`src/rtl/matrix_op_engine.sv`:
```
// Sequential NxN matrix add / subtract / multiply engine.
// Latches two packed operand matrices, computes the result two elements at a
// time with a single MAC, and emits {C[k], C[k-1]} pairs from the highest index
// down to the lowest.
// Ports:
//   clock, rst      : clock and synchronous active-high reset
//   start, op       : request and opcode (00 add, 01 sub, 10 mul, 11 illegal)
//   mat_a, mat_b    : packed operands, element k at [k*DATA_W +: DATA_W]
//   busy            : high whenever the engine is not idle
//   res_pair        : {C[k], C[k-1]}, held between strobes
//   res_pair_valid  : one-cycle push strobe for res_pair
//   done            : one-cycle pulse after the last pair
//   err             : one-cycle pulse when start arrives with the illegal opcode
module matrix_op_engine #(
    parameter int unsigned N      = 4,
    parameter int unsigned DATA_W = 4,
    parameter int unsigned RES_W  = 2 * DATA_W + $clog2(N)
) (
    input  logic                      clock,
    input  logic                      rst,
    input  logic                      start,
    input  logic [1:0]                op,
    input  logic [N*N*DATA_W-1:0]     mat_a,
    input  logic [N*N*DATA_W-1:0]     mat_b,
    output logic                      busy,
    output logic [2*RES_W-1:0]        res_pair,
    output logic                      res_pair_valid,
    output logic                      done,
    output logic                      err
);

    localparam int unsigned NN    = N * N;
    localparam int unsigned KW    = (NN > 1) ? $clog2(NN) : 1;
    localparam int unsigned MW    = (N > 1) ? $clog2(N) : 1;
    localparam int unsigned MAT_W = NN * DATA_W;

    localparam logic [1:0] OP_ADD = 2'b00;
    localparam logic [1:0] OP_SUB = 2'b01;
    localparam logic [1:0] OP_ILL = 2'b11;

    typedef enum logic [1:0] {IDLE, ACC, PUSH, DONE} state_t;

    state_t             state;
    logic [1:0]         op_r;
    logic [MAT_W-1:0]   a_r;
    logic [MAT_W-1:0]   b_r;
    logic [KW-1:0]      k_r;
    logic               sel_r;      // 0: computing C[k], 1: computing C[k-1]
    logic [MW-1:0]      m_r;
    logic [RES_W-1:0]   acc_r;
    logic [RES_W-1:0]   hi_r;
    logic [RES_W-1:0]   lo_r;

    logic [DATA_W-1:0]   a_arr [NN];
    logic [DATA_W-1:0]   b_arr [NN];
    logic [KW-1:0]       e_idx;
    logic [KW-1:0]       a_idx;
    logic [KW-1:0]       b_idx;
    logic [DATA_W-1:0]   a_el;
    logic [DATA_W-1:0]   b_el;
    logic [2*DATA_W-1:0] prod;
    logic [RES_W-1:0]    elem;
    logic                elem_last;
    int unsigned         e_int;
    int unsigned         m_int;

    // Operand fetch and one MAC / add / sub step for the element in progress.
    always_comb begin
        for (int unsigned i = 0; i < NN; i++) begin
            a_arr[i] = a_r[i*DATA_W +: DATA_W];
            b_arr[i] = b_r[i*DATA_W +: DATA_W];
        end
        e_idx = sel_r ? (k_r - KW'(1)) : k_r;
        e_int = 32'(e_idx);
        m_int = 32'(m_r);
        if (op_r == OP_ADD || op_r == OP_SUB) begin
            a_idx = e_idx;
            b_idx = e_idx;
        end else begin
            // row of A walks along m, column of B walks down m
            a_idx = KW'((e_int / N) * N + m_int);
            b_idx = KW'(m_int * N + (e_int % N));
        end
        a_el = a_arr[a_idx];
        b_el = b_arr[b_idx];
        prod = {DATA_W'(0), a_el} * {DATA_W'(0), b_el};
        case (op_r)
            OP_ADD:  elem = RES_W'(a_el) + RES_W'(b_el);
            OP_SUB:  elem = RES_W'(a_el) - RES_W'(b_el);
            default: elem = acc_r + RES_W'(prod);
        endcase
        elem_last = (op_r == OP_ADD) || (op_r == OP_SUB) || (m_r == MW'(N - 1));
    end

    // Control FSM; outputs are registered from the current state.
    always_ff @(posedge clock) begin
        if (rst) begin
            state          <= IDLE;
            op_r           <= '0;
            a_r            <= '0;
            b_r            <= '0;
            k_r            <= '0;
            sel_r          <= 1'b0;
            m_r            <= '0;
            acc_r          <= '0;
            hi_r           <= '0;
            lo_r           <= '0;
            busy           <= 1'b0;
            res_pair       <= '0;
            res_pair_valid <= 1'b0;
            done           <= 1'b0;
            err            <= 1'b0;
        end else begin
            busy           <= (state != IDLE);
            done           <= (state == DONE);
            res_pair_valid <= 1'b0;
            err            <= 1'b0;
            case (state)
                IDLE: begin
                    if (start) begin
                        if (op == OP_ILL) begin
                            err <= 1'b1;
                        end else begin
                            a_r   <= mat_a;
                            b_r   <= mat_b;
                            op_r  <= op;
                            k_r   <= KW'(NN - 1);
                            sel_r <= 1'b0;
                            m_r   <= '0;
                            acc_r <= '0;
                            state <= ACC;
                        end
                    end
                end
                ACC: begin
                    if (elem_last) begin
                        acc_r <= '0;
                        m_r   <= '0;
                        sel_r <= ~sel_r;
                        if (!sel_r) begin
                            hi_r <= elem;
                        end else begin
                            lo_r  <= elem;
                            state <= PUSH;
                        end
                    end else begin
                        acc_r <= elem;
                        m_r   <= m_r + MW'(1);
                    end
                end
                PUSH: begin
                    res_pair       <= {hi_r, lo_r};
                    res_pair_valid <= 1'b1;
                    if (k_r == KW'(1)) begin
                        state <= DONE;
                    end else begin
                        k_r   <= k_r - KW'(2);
                        state <= ACC;
                    end
                end
                DONE:    state <= IDLE;
                default: state <= IDLE;
            endcase
        end
    end

endmodule
```
`config.mk`:
```
export PLATFORM = asap7
export DESIGN_NAME = matrix_op_engine
export DESIGN_NICKNAME = d
export VERILOG_FILES = /design/src/rtl/matrix_op_engine.sv
export SDC_FILE = /design/constraint.sdc
export NUM_CORES = 1
export LEC_CHECK = 0
export ABC_AREA = 1
export BUFFER_PORTS_ARGS = -buffer_cell BUFx2_ASAP7_75t_R
export CELL_PAD_IN_SITES_DETAIL_PLACEMENT = 1
export CELL_PAD_IN_SITES_GLOBAL_PLACEMENT = 2
export CORE_MARGIN = 1.2
export CORE_UTILIZATION = 35
export CORNER = TC
export CTS_CLUSTER_SIZE = 16
export DETAILED_ROUTE_END_ITERATION = 7
export PLACE_DENSITY_LB_ADDON = 0.1
export SLEW_MARGIN = 20
export SYNTH_ARGS = -nofsm -noshare
export SYNTH_HDL_FRONTEND = slang
export SYNTH_SLANG_ARGS = --single-unit
```
`constraint.sdc`:
```
# times in ps, capacitances in fF
create_clock -name clock -period 1120 [get_ports clock]
set_clock_uncertainty 5 [all_clocks]
set_input_delay 56 -clock clock [delete_from_list [all_inputs] [get_ports clock]]
set_output_delay 56 -clock clock [all_outputs]
set_load 2 [all_outputs]
```
==> results of run 1 <==
-- registers in the layout (all words and copies together), names as in the netlist --
signal	count
a_r	64
acc_r	10
b_r	64
busy	1
done	1
err	1
hi_r	10
k_r	4
lo_r	10
m_r	2
op_r	2
res_pair	20
res_pair_valid	1
sel_r	1
state	2
-- synthesized netlist by cell type (13+ instances only) --
| library cell | n | share of area, % |
|---|---|---|
| BUFx3 | 13 | 0.70 |
| DFFHQNx1 | 193 | 35 |
| NAND2x1 | 86 | 4.6 |
| NOR2x1 | 128 | 6.9 |
| INVx1 | 135 | 3.6 |
| AND3x1 | 20 | 1.1 |
| OAI21x1 | 81 | 5.8 |
| AO21x1 | 98 | 5.3 |
| AOI21x1 | 186 | 13 |
| BUFx2 | 62 | 2.8 |
| AND2x2 | 15 | 0.80 |
| OA21x2 | 189 | 12 |
-- layout by cell type, fill, tap and decap left out, types with 3 or more instances in the layout --
cell type | synthesis | final
NAND2x2 | 5 | 5
OAI21x1 | 81 | 81
BUFx16f | 0 | 16
NOR2x2 | 11 | 11
INVx1 | 135 | 133
OA21x2 | 189 | 189
INVx4 | 2 | 3
FAx1 | 12 | 12
DFFHQNx1 | 193 | 193
NAND3x1 | 7 | 7
XOR2x2 | 12 | 12
AND3x1 | 20 | 20
NOR3x1 | 3 | 3
OA211x2 | 5 | 5
OR3x1 | 8 | 8
NAND3x2 | 3 | 3
AND2x2 | 15 | 15
NAND2x1 | 86 | 86
AO21x1 | 98 | 98
INVx8 | 0 | 3
NOR2x1 | 128 | 128
INVx2 | 2 | 3
AOI21x1 | 186 | 186
BUFx2 | 62 | 319
BUFx3 | 13 | 8
-- final cells by class --
class,instances,area [um^2],area share (%)
multi-input combinational,877,92.5,47.8
clock inverter,13,3.28,1.70
tap,158,4.61,2.38
clock buffer,19,6.18,3.20
inverter,140,6.33,3.27
sequential,193,56.3,29.1
timing repair buffer,329,24.2,12.5
-- worst reg2reg max path, delay by kind of cell (launching register included) --
family / cells / stage delay [ps]
adders and majority gates: 3 / 111
and+or+nand+nor: 10 / 266
AOI/OAI and AO/OA: 7 / 156
DFF: 1 / 93
buffers and inverters: 4 / 132
xor gates and xnor gates: 3 / 179
-- per-stage QoR --
stage | utilization [%] | instance area [um^2] | instances | hold WS, ps
final | 42.2 | 193 | 1729 | 5.51
after global routing | 42.2 | 193 | 1729 | 0.0603
after CTS | 41.7 | 191 | 1696 | 0.211
after detailed placement | 37.5 | 172 | 1533 | 48.4
after global placement | 37.5 | 172 | 1533 | 47.9
after floorplan | - | 163 | 1299 | 46.4
-- report_power, final --
group,internal [uW],total [uW],switching [uW]
registers,232,246,14.9
clock network,130,236,105
logic,98.8,246,147
-- cells by family (layout without fill, tap and decap cells) --
group           after synthesis  count (layout)  share of synthesized area, %
compound gates              564             564                          37.0
xor+xnor                     14              14                          1.39
flops                       193             193                          34.5
buf+inv                     229             501                          8.75
fa+ha+maj                    12              12                          1.50
simple gates                287             287                          16.8
-- per-layer routing --
metal  wire (um)  part of all wire, %
M5           127                  3.2
M4           182                  4.6
M6             0                    0
M2          1790                   45
M3          1870                   47
M7             0                    0
-- final timing paths --
check | endpoint | slack, ps
max | acc_r[8] | 156
min | a_r[51] | 6
max reg2reg | acc_r[8] | 156
min reg2reg | res_pair[7] | 47
-- what timing repair did --
action / 4_1_cts / 5_1_grt
hold buffers: 131 / 33
endpoints found under the hold margin: 130 / 33
resized for setup: 0 / 0
==> impl_metrics.env, run 1 <==
export IMPL_cp_num_cells=27
export IMPL_dieArea_um2=575
export IMPL_grt_busiest_layer="M2"
export IMPL_min_period_over_period_pct=86.1
export IMPL_ant_nets=0
export IMPL_ir_drop_v=0.00191
export IMPL_slew_viol_final=0
export IMPL_clock_sinks=193
export IMPL_clockBufferDepth=2
export IMPL_fin_total_pwr_uw=728
export IMPL_worst_slack_ps=156
export IMPL_dieHeight_um=24.0
export IMPL_design_core_area_um2=458
export IMPL_clk_pin_slew_ps=15
export IMPL_postSynthCellCount=1299
export IMPL_cp_top_family="simple AND/OR/NAND/NOR gates"
export IMPL_worst_pin_slew_ps=247
export IMPL_drc=0
export IMPL_root_buffer="BUFx8"
export IMPL_cts_max_level=4
export IMPL_antenna_cells=0
export IMPL_wl_um=3980
export IMPL_gr_total_overflow=0
export IMPL_crit_path_end_kind="register"
export IMPL_wire_per_inst_um=2.30
export IMPL_area_delta_synth_final_pct=18.6
export IMPL_setup_violations=0
export IMPL_hold_viol=0
export IMPL_r2r_cells=27
export IMPL_cp_common_cell="AOI21x1"
export IMPL_fin_crit_ps=964
export IMPL_drt_iter0_markers=188
export IMPL_die_width_um=24.0
export IMPL_critPathMaxStageDelay_ps=97
export IMPL_gp_congestion=0.526
export IMPL_hold_depth=3
export IMPL_dpl_worst_slack_ps=172
export IMPL_dr_total_vias=11590
export IMPL_grt_pass1_wl_um=6170
export IMPL_max_freq_mhz=1040
export IMPL_pin_count=157
export IMPL_required_ps=1175
export IMPL_drt_pass1_iter_count=4
export IMPL_m4_usage_pct=2.85
export IMPL_rows=79
export IMPL_cp_start_kind="register"
export IMPL_grt_max_degree=113
export IMPL_p_leak_uw=0.168
export IMPL_critPathLaunch="sel_r"
export IMPL_cts_tree="done"
export IMPL_path_max_fanout=47
export IMPL_grt_util_m3_pct=16.1
export IMPL_fillers=2920
export IMPL_m2_usage_pct=20.3
export IMPL_syn_avg_cell_area_um2=0.125
export IMPL_ys_types=33
export IMPL_outcome="complete, no violations"
export IMPL_ys_ff_latch=193
export IMPL_track_usage_pct=8.45
export IMPL_synth_cell_area_um2=163
export IMPL_portBuffers=156
export IMPL_setup_tns_ps=0
export IMPL_ys_warn_count=1
export IMPL_cts_buffers=17
export IMPL_grt_pass1_vias=11407
export IMPL_hp_class="in -> reg"
export IMPL_cpMaxStageDelayCell="XOR2x2"
export IMPL_maxCapViolCount=0
export IMPL_dp_final_hpwl_um=2870
export IMPL_via_per_inst=6.70
export IMPL_crit_type="reg -> reg"
export IMPL_path_buf_inv=4
export IMPL_insertion_delay_ps=88
export IMPL_post_cts_setup_buffers=0
export IMPL_seq_area_frac_synth_pct=34.5
export IMPL_cp_arrival_ps=1019
export IMPL_min_from="mat_a[51]"
export IMPL_drive_above_1_share_pct=38.9
export IMPL_synth_fp_nets=1444
export IMPL_r2r_start="sel_r"
export IMPL_ys_flop_type="DFFHQNx1"
export IMPL_power_density_nw_per_um2=3760
export IMPL_ys_async_sr_fraction_pct=0
export IMPL_rsz0062_at_grt="false"
export IMPL_finalNetCount=1703
export IMPL_start_util_pct=35.6
export IMPL_slew_headroom_pct=22.7
No activity file was read; power rests on OpenSTA's default activity.
==> inputs of run 2 (changes only) <==
Settings changed: CTS_BUF_LIST set to BUFx16f_ASAP7_75t_R.
==> run 2 against run 1 <==
Combinational power is 4% lower. Register-to-register slack better by 2 ps. Via count is 6.0% lower. Critical path depth stayed put. Sequential power hardly changed. Non-clock buffer count is 162 lower. Clock power hardly changed. Hold slack better by 2.2 ps. Die area stayed put. Critical endpoint unchanged.
==> impl_metrics.env, run 2 (same netlist as run 1, synthesis figures left out) <==
export IMPL_gp_congestion=0.526
export IMPL_root_buffer="BUFx16f"
export IMPL_fin_util_pct=39.7
export IMPL_slew_headroom_pct=18.7
export IMPL_dp_final_hpwl_um=2870
export IMPL_rows=79
export IMPL_critPathLaunch="sel_r"
export IMPL_design_core_area_um2=458
export IMPL_instances_no_fill=1567
export IMPL_grt_pass1_vias=10674
export IMPL_wire_per_inst_um=2.45
export IMPL_insertion_delay_ps=66
export IMPL_rr_endpoint="acc_r[8]"
export IMPL_antenna_cells=0
export IMPL_m4_usage_pct=3.27
export IMPL_cp_common_cell="AOI21x1"
export IMPL_dp_cells=1533
export IMPL_grt_max_degree=113
export IMPL_m2_usage_pct=19.9
export IMPL_hold_viol=0
export IMPL_outcome="complete, no violations"
export IMPL_p_leak_uw=0.158
export IMPL_worst_r2r_setup_slack_ps=158
export IMPL_wl_m4_um=210
export IMPL_cts_resized_gates=0
export IMPL_clock_sinks=193
export IMPL_post_cts_setup_buffers=0
export IMPL_fin_crit_ps=962
export IMPL_grt_util_m3_pct=15.3
export IMPL_endpoint="acc_r[8]"
export IMPL_via_per_inst=6.95
export IMPL_wl_um=3830
export IMPL_wl_m3_um=1760
export IMPL_crit_type="reg -> reg"
export IMPL_finalNetCount=1541
export IMPL_routedLengthm2_um=1750
export IMPL_drc=0
export IMPL_maxCapViolCount=0
export IMPL_required_ps=1159
export IMPL_grt_pass1_wl_um=5970
export IMPL_top_regs="a_r x64, b_r x64, res_pair x20"
export IMPL_dieArea_um2=575
export IMPL_setup_violations=0
export IMPL_drt_iter0_markers=176
export IMPL_cp_start_kind="register"
export IMPL_ir_drop_v=0.00190
export IMPL_r2r_start="sel_r"
export IMPL_worst_pin_slew_ps=260
export IMPL_critPathMaxStageDelay_ps=98
export IMPL_cts_buffers=17
export IMPL_dieHeight_um=24.0
export IMPL_cts_tree="done"
export IMPL_cts_max_level=4
export IMPL_die_width_um=24.0
export IMPL_hp_class="in -> reg"
export IMPL_setup_tns_ps=0
export IMPL_power_density_nw_per_um2=3930
export IMPL_final_common_cell="DFFHQNx1"
export IMPL_grt_busiest_layer="M2"
export IMPL_final_cell_mix="DFFHQNx1, OA21x2, AOI21x1"
export IMPL_path_max_fanout=47
export IMPL_area_delta_synth_final_pct=11.6
export IMPL_start_util_pct=35.6
export IMPL_slew_viol_final=0
export IMPL_cpMaxStageDelayCell="XOR2x2"
export IMPL_max_freq_mhz=1040
export IMPL_r2r_cells=27
export IMPL_clockBufferDepth=2
export IMPL_gr_total_overflow=0
export IMPL_track_usage_pct=8.25
export IMPL_fin_total_pwr_uw=716
export IMPL_drt_pass1_iter_count=3
export IMPL_rsz0062_at_grt="false"
export IMPL_crit_path_end_kind="register"
export IMPL_hold_buffers=0
export IMPL_portBuffers=156
export IMPL_dr_total_vias=10889
export IMPL_drive_above_1_share_pct=31.9
export IMPL_min_period_over_period_pct=85.9
export IMPL_whs_ps=7.72
export IMPL_clk_pin_slew_ps=16
export IMPL_pin_count=157
export IMPL_ant_nets=0
export IMPL_cp_arrival_ps=1001
[run 2: changes by cell type in the layout (fill, tap and decap cells not counted), sizes merged]
cell / before / now
BUF: 348 / 186
[run 2: power breakdown]
part           total [uW]  switching, uW  internal (uW)
sequential            247           14.9            232
combinational         236            144           92.0
clock                 233            106            127
total                 716            265            451
[run 2: per-stage QoR]
stage / worst slack (ps) / cell area (um^2)
floorplan: 370 / 163
global placement: 182 / 172
detailed placement: 172 / 172
CTS: 168 / 181
finish: 158 / 182
global route: 115 / 182
[run 2: worst min path at each step]
stage,cells after the start,start,slack [ps],endpoint
2_1_floorplan,1,res_pair[11],46,res_pair[11]
3_3_place_gp,1,res_pair[17],48,res_pair[17]
3_5_place_dp,1,res_pair[7],48,res_pair[7]
4_1_cts,2,mat_b[37],2,b_r[37]
5_1_grt,2,mat_a[23],2,a_r[23]
6_report,2,mat_b[45],8,b_r[45]
[run 2: cell type report]
type                    instances  area (um^2)
flip-flops and latches        193         56.3
fillers                      2792          276
multi-input cells             877         92.5
clock buffers                  19         6.09
clock inverters                13         3.28
inverters                     140         6.33
repair buffers                167         12.9
well taps                     158         4.61
[run 2: layer usage]
metal / up-vias / share of wire [%]
M6: 0 / 0
M7: - / 0
M3: 281 / 46
M5: 0 / 2.8
M1: 4462 / -
M2: 6036 / 46
M4: 110 / 5.5
[run 2: worst max-delay path: cells and delay by family (launching register included)]
kind | cells | cell delay (ps)
compound gates | 7 | 141
xor+xnor | 3 | 178
fa+ha+maj | 3 | 110
buf+inv | 4 | 133
flops | 1 | 92
simple gates | 10 | 234
==> inputs of run 3 (changes only) <==
Settings changed: HOLD_SLACK_MARGIN set to 15.0, PLACE_DENSITY set to 0.78, PLACE_DENSITY_LB_ADDON 0.1 to not set.
==> run 3 against run 2 <==
Die area did not move. Global-route usage fell by 0.17 points. Wire length fell by 2.3%. Cell count rose by 8.1%. Power fell by 1.7%.
==> impl_metrics.env, run 3 (same netlist as run 1, synthesis figures left out) <==
export IMPL_area_delta_synth_final_pct=16.4
export IMPL_slew_viol_final=0
export IMPL_multi_input_area_um2=92.5
export IMPL_ant_nets=0
export IMPL_max_freq_mhz=1050
export IMPL_p_seq_share_pct=35.2
export IMPL_comb_power_share_pct=34.5
export IMPL_min_from="op[0]"
export IMPL_gr_total_overflow=0
export IMPL_setup_violations=0
export IMPL_clockBufferDepth=2
export IMPL_start_util_pct=35.6
export IMPL_path_max_fanout=47
export IMPL_design_core_area_um2=458
export IMPL_portBuffers=156
export IMPL_r2r_start="sel_r"
export IMPL_rr_endpoint="acc_r[8]"
export IMPL_pin_count=157
export IMPL_cts_buffers=17
export IMPL_min_period_over_period_pct=84.9
export IMPL_dp_cells=1532
export IMPL_regArea_um2=56.3
export IMPL_switching_share_pct=35.8
export IMPL_cp_start_kind="register"
export IMPL_cts_max_level=4
export IMPL_cp_arrival_ps=991
export IMPL_hold_viol=0
export IMPL_via_per_inst=6.77
export IMPL_outcome="complete, no violations"
export IMPL_drc=0
export IMPL_final_cell_mix="BUFx2, DFFHQNx1, OA21x2"
export IMPL_hp_class="in -> reg"
export IMPL_antenna_cells=0
export IMPL_hold_depth=2
export IMPL_finalNetCount=1668
export IMPL_crit_path_end_kind="register"
export IMPL_grt_pass1_vias=11669
export IMPL_clk_pin_slew_ps=16
export IMPL_p_int_uw=452
export IMPL_wl_um=3740
export IMPL_grt_pass1_wl_um=6000
export IMPL_final_common_cell="BUFx2"
export IMPL_rsz0062_at_grt="false"
export IMPL_top_regs="a_r x64, b_r x64, res_pair x20"
export IMPL_clock_sinks=193
export IMPL_root_buffer="BUFx16f"
export IMPL_p_switching_uw=252
export IMPL_drt_pass1_iter_count=4
export IMPL_power_density_nw_per_um2=3710
export IMPL_cts_tree="done"
export IMPL_crit_type="reg -> reg"
export IMPL_post_cts_setup_buffers=0
export IMPL_dp_final_hpwl_um=2720
export IMPL_track_usage_pct=8.08
export IMPL_worst_pin_slew_ps=303
export IMPL_drt_iter0_markers=221
export IMPL_r2r_cells=27
export IMPL_min_to="op_r[0]"
export IMPL_wire_per_inst_um=2.21
export IMPL_dr_total_vias=11469
export IMPL_dieArea_um2=575
export IMPL_maxCapViolCount=0
export IMPL_setup_tns_ps=0
export IMPL_insertion_delay_ps=66
export IMPL_cts_resized_gates=0
export IMPL_drive_above_1_share_pct=37.4
export IMPL_dieHeight_um=24.0
export IMPL_die_width_um=24.0
export IMPL_required_ps=1160
export IMPL_fin_crit_ps=951
export IMPL_gp_congestion=0.557
export IMPL_p_leak_uw=0.165
export IMPL_instances_no_fill=1694
export IMPL_hold_buffers=129
export IMPL_rows=79
export IMPL_power_frac_clock_pct=30.3
export IMPL_fillers=2883
export IMPL_ir_drop_v=0.00178
export IMPL_slew_headroom_pct=5.40
export IMPL_worst_r2r_setup_slack_ps=169
export IMPL_grt_max_degree=146
[run 3: cell type report]
type / instances / area share [%]
timing repair buffer: 294 / 11.7
inverter: 140 / 3.33
sequential: 193 / 29.7
tap: 158 / 2.43
clock inverter: 13 / 0.953
multi-input combinational: 877 / 48.7
clock buffer: 19 / 3.21
[run 3: worst max-delay path by stage]
stage,cells past startpoint,startpoint,endpoint
2_1_floorplan,28,sel_r,acc_r[8]
3_5_place_dp,27,sel_r,lo_r[8]
3_3_place_gp,27,sel_r,lo_r[8]
6_report,27,sel_r,acc_r[8]
4_1_cts,27,sel_r,acc_r[8]
5_1_grt,27,sel_r,hi_r[8]
[run 3: metal layers]
metal / part of all wire, % / wire length [um] / GRT usage, %
M7: 0 / 0 / 0
M6: 0 / 0 / 0
M5: 3.6 / 133 / 2.47
M4: 4.9 / 185 / 2.75
M3: 50 / 1890 / 16.7
M2: 41 / 1540 / 17.3
[run 3: through the flow]
step	instance area [um^2]	power, uW	hold WS [ps]	util (%)	setup slack [ps]
finish	190	704	20.5	41.4	169
global placement	172	489	47.7	37.5	184
CTS	189	708	18.1	41.3	173
detailed placement	172	491	48.4	37.5	177
floorplan	163	465	46.4	-	370
global route	190	728	18.3	41.4	119
[run 3: critical path, stage by stage (launching register included)]
cell and delay (ps):
DFFHQNx1 91, XOR2x2 97, AOI21x1 27, BUFx3 81
NOR2x1 27, AO21x1 29, AOI21x1 15, NAND2x1 18
NAND3x2 25, NAND2x2 27, NAND2x1 26, XNOR2x2 44
XOR2x2 36, FAx1 39, INVx1 18, FAx1 44
INVx1 25, FAx1 28, INVx1 18, AND2x2 25
OR3x1 29, AND3x1 21, NOR2x1 13, AOI21x1 13
AO21x1 27, NOR2x1 21, OAI21x1 15, AOI21x1 16
[run 3: power groups by stage]
stage / clock (uW) / sequential (uW) / combinational, uW
after floorplan: 0 / 250 / 216
after global placement: 0 / 254 / 235
after detailed placement: 0 / 254 / 237
after CTS: 216 / 248 / 245
after global routing: 222 / 249 / 257
final: 213 / 248 / 243
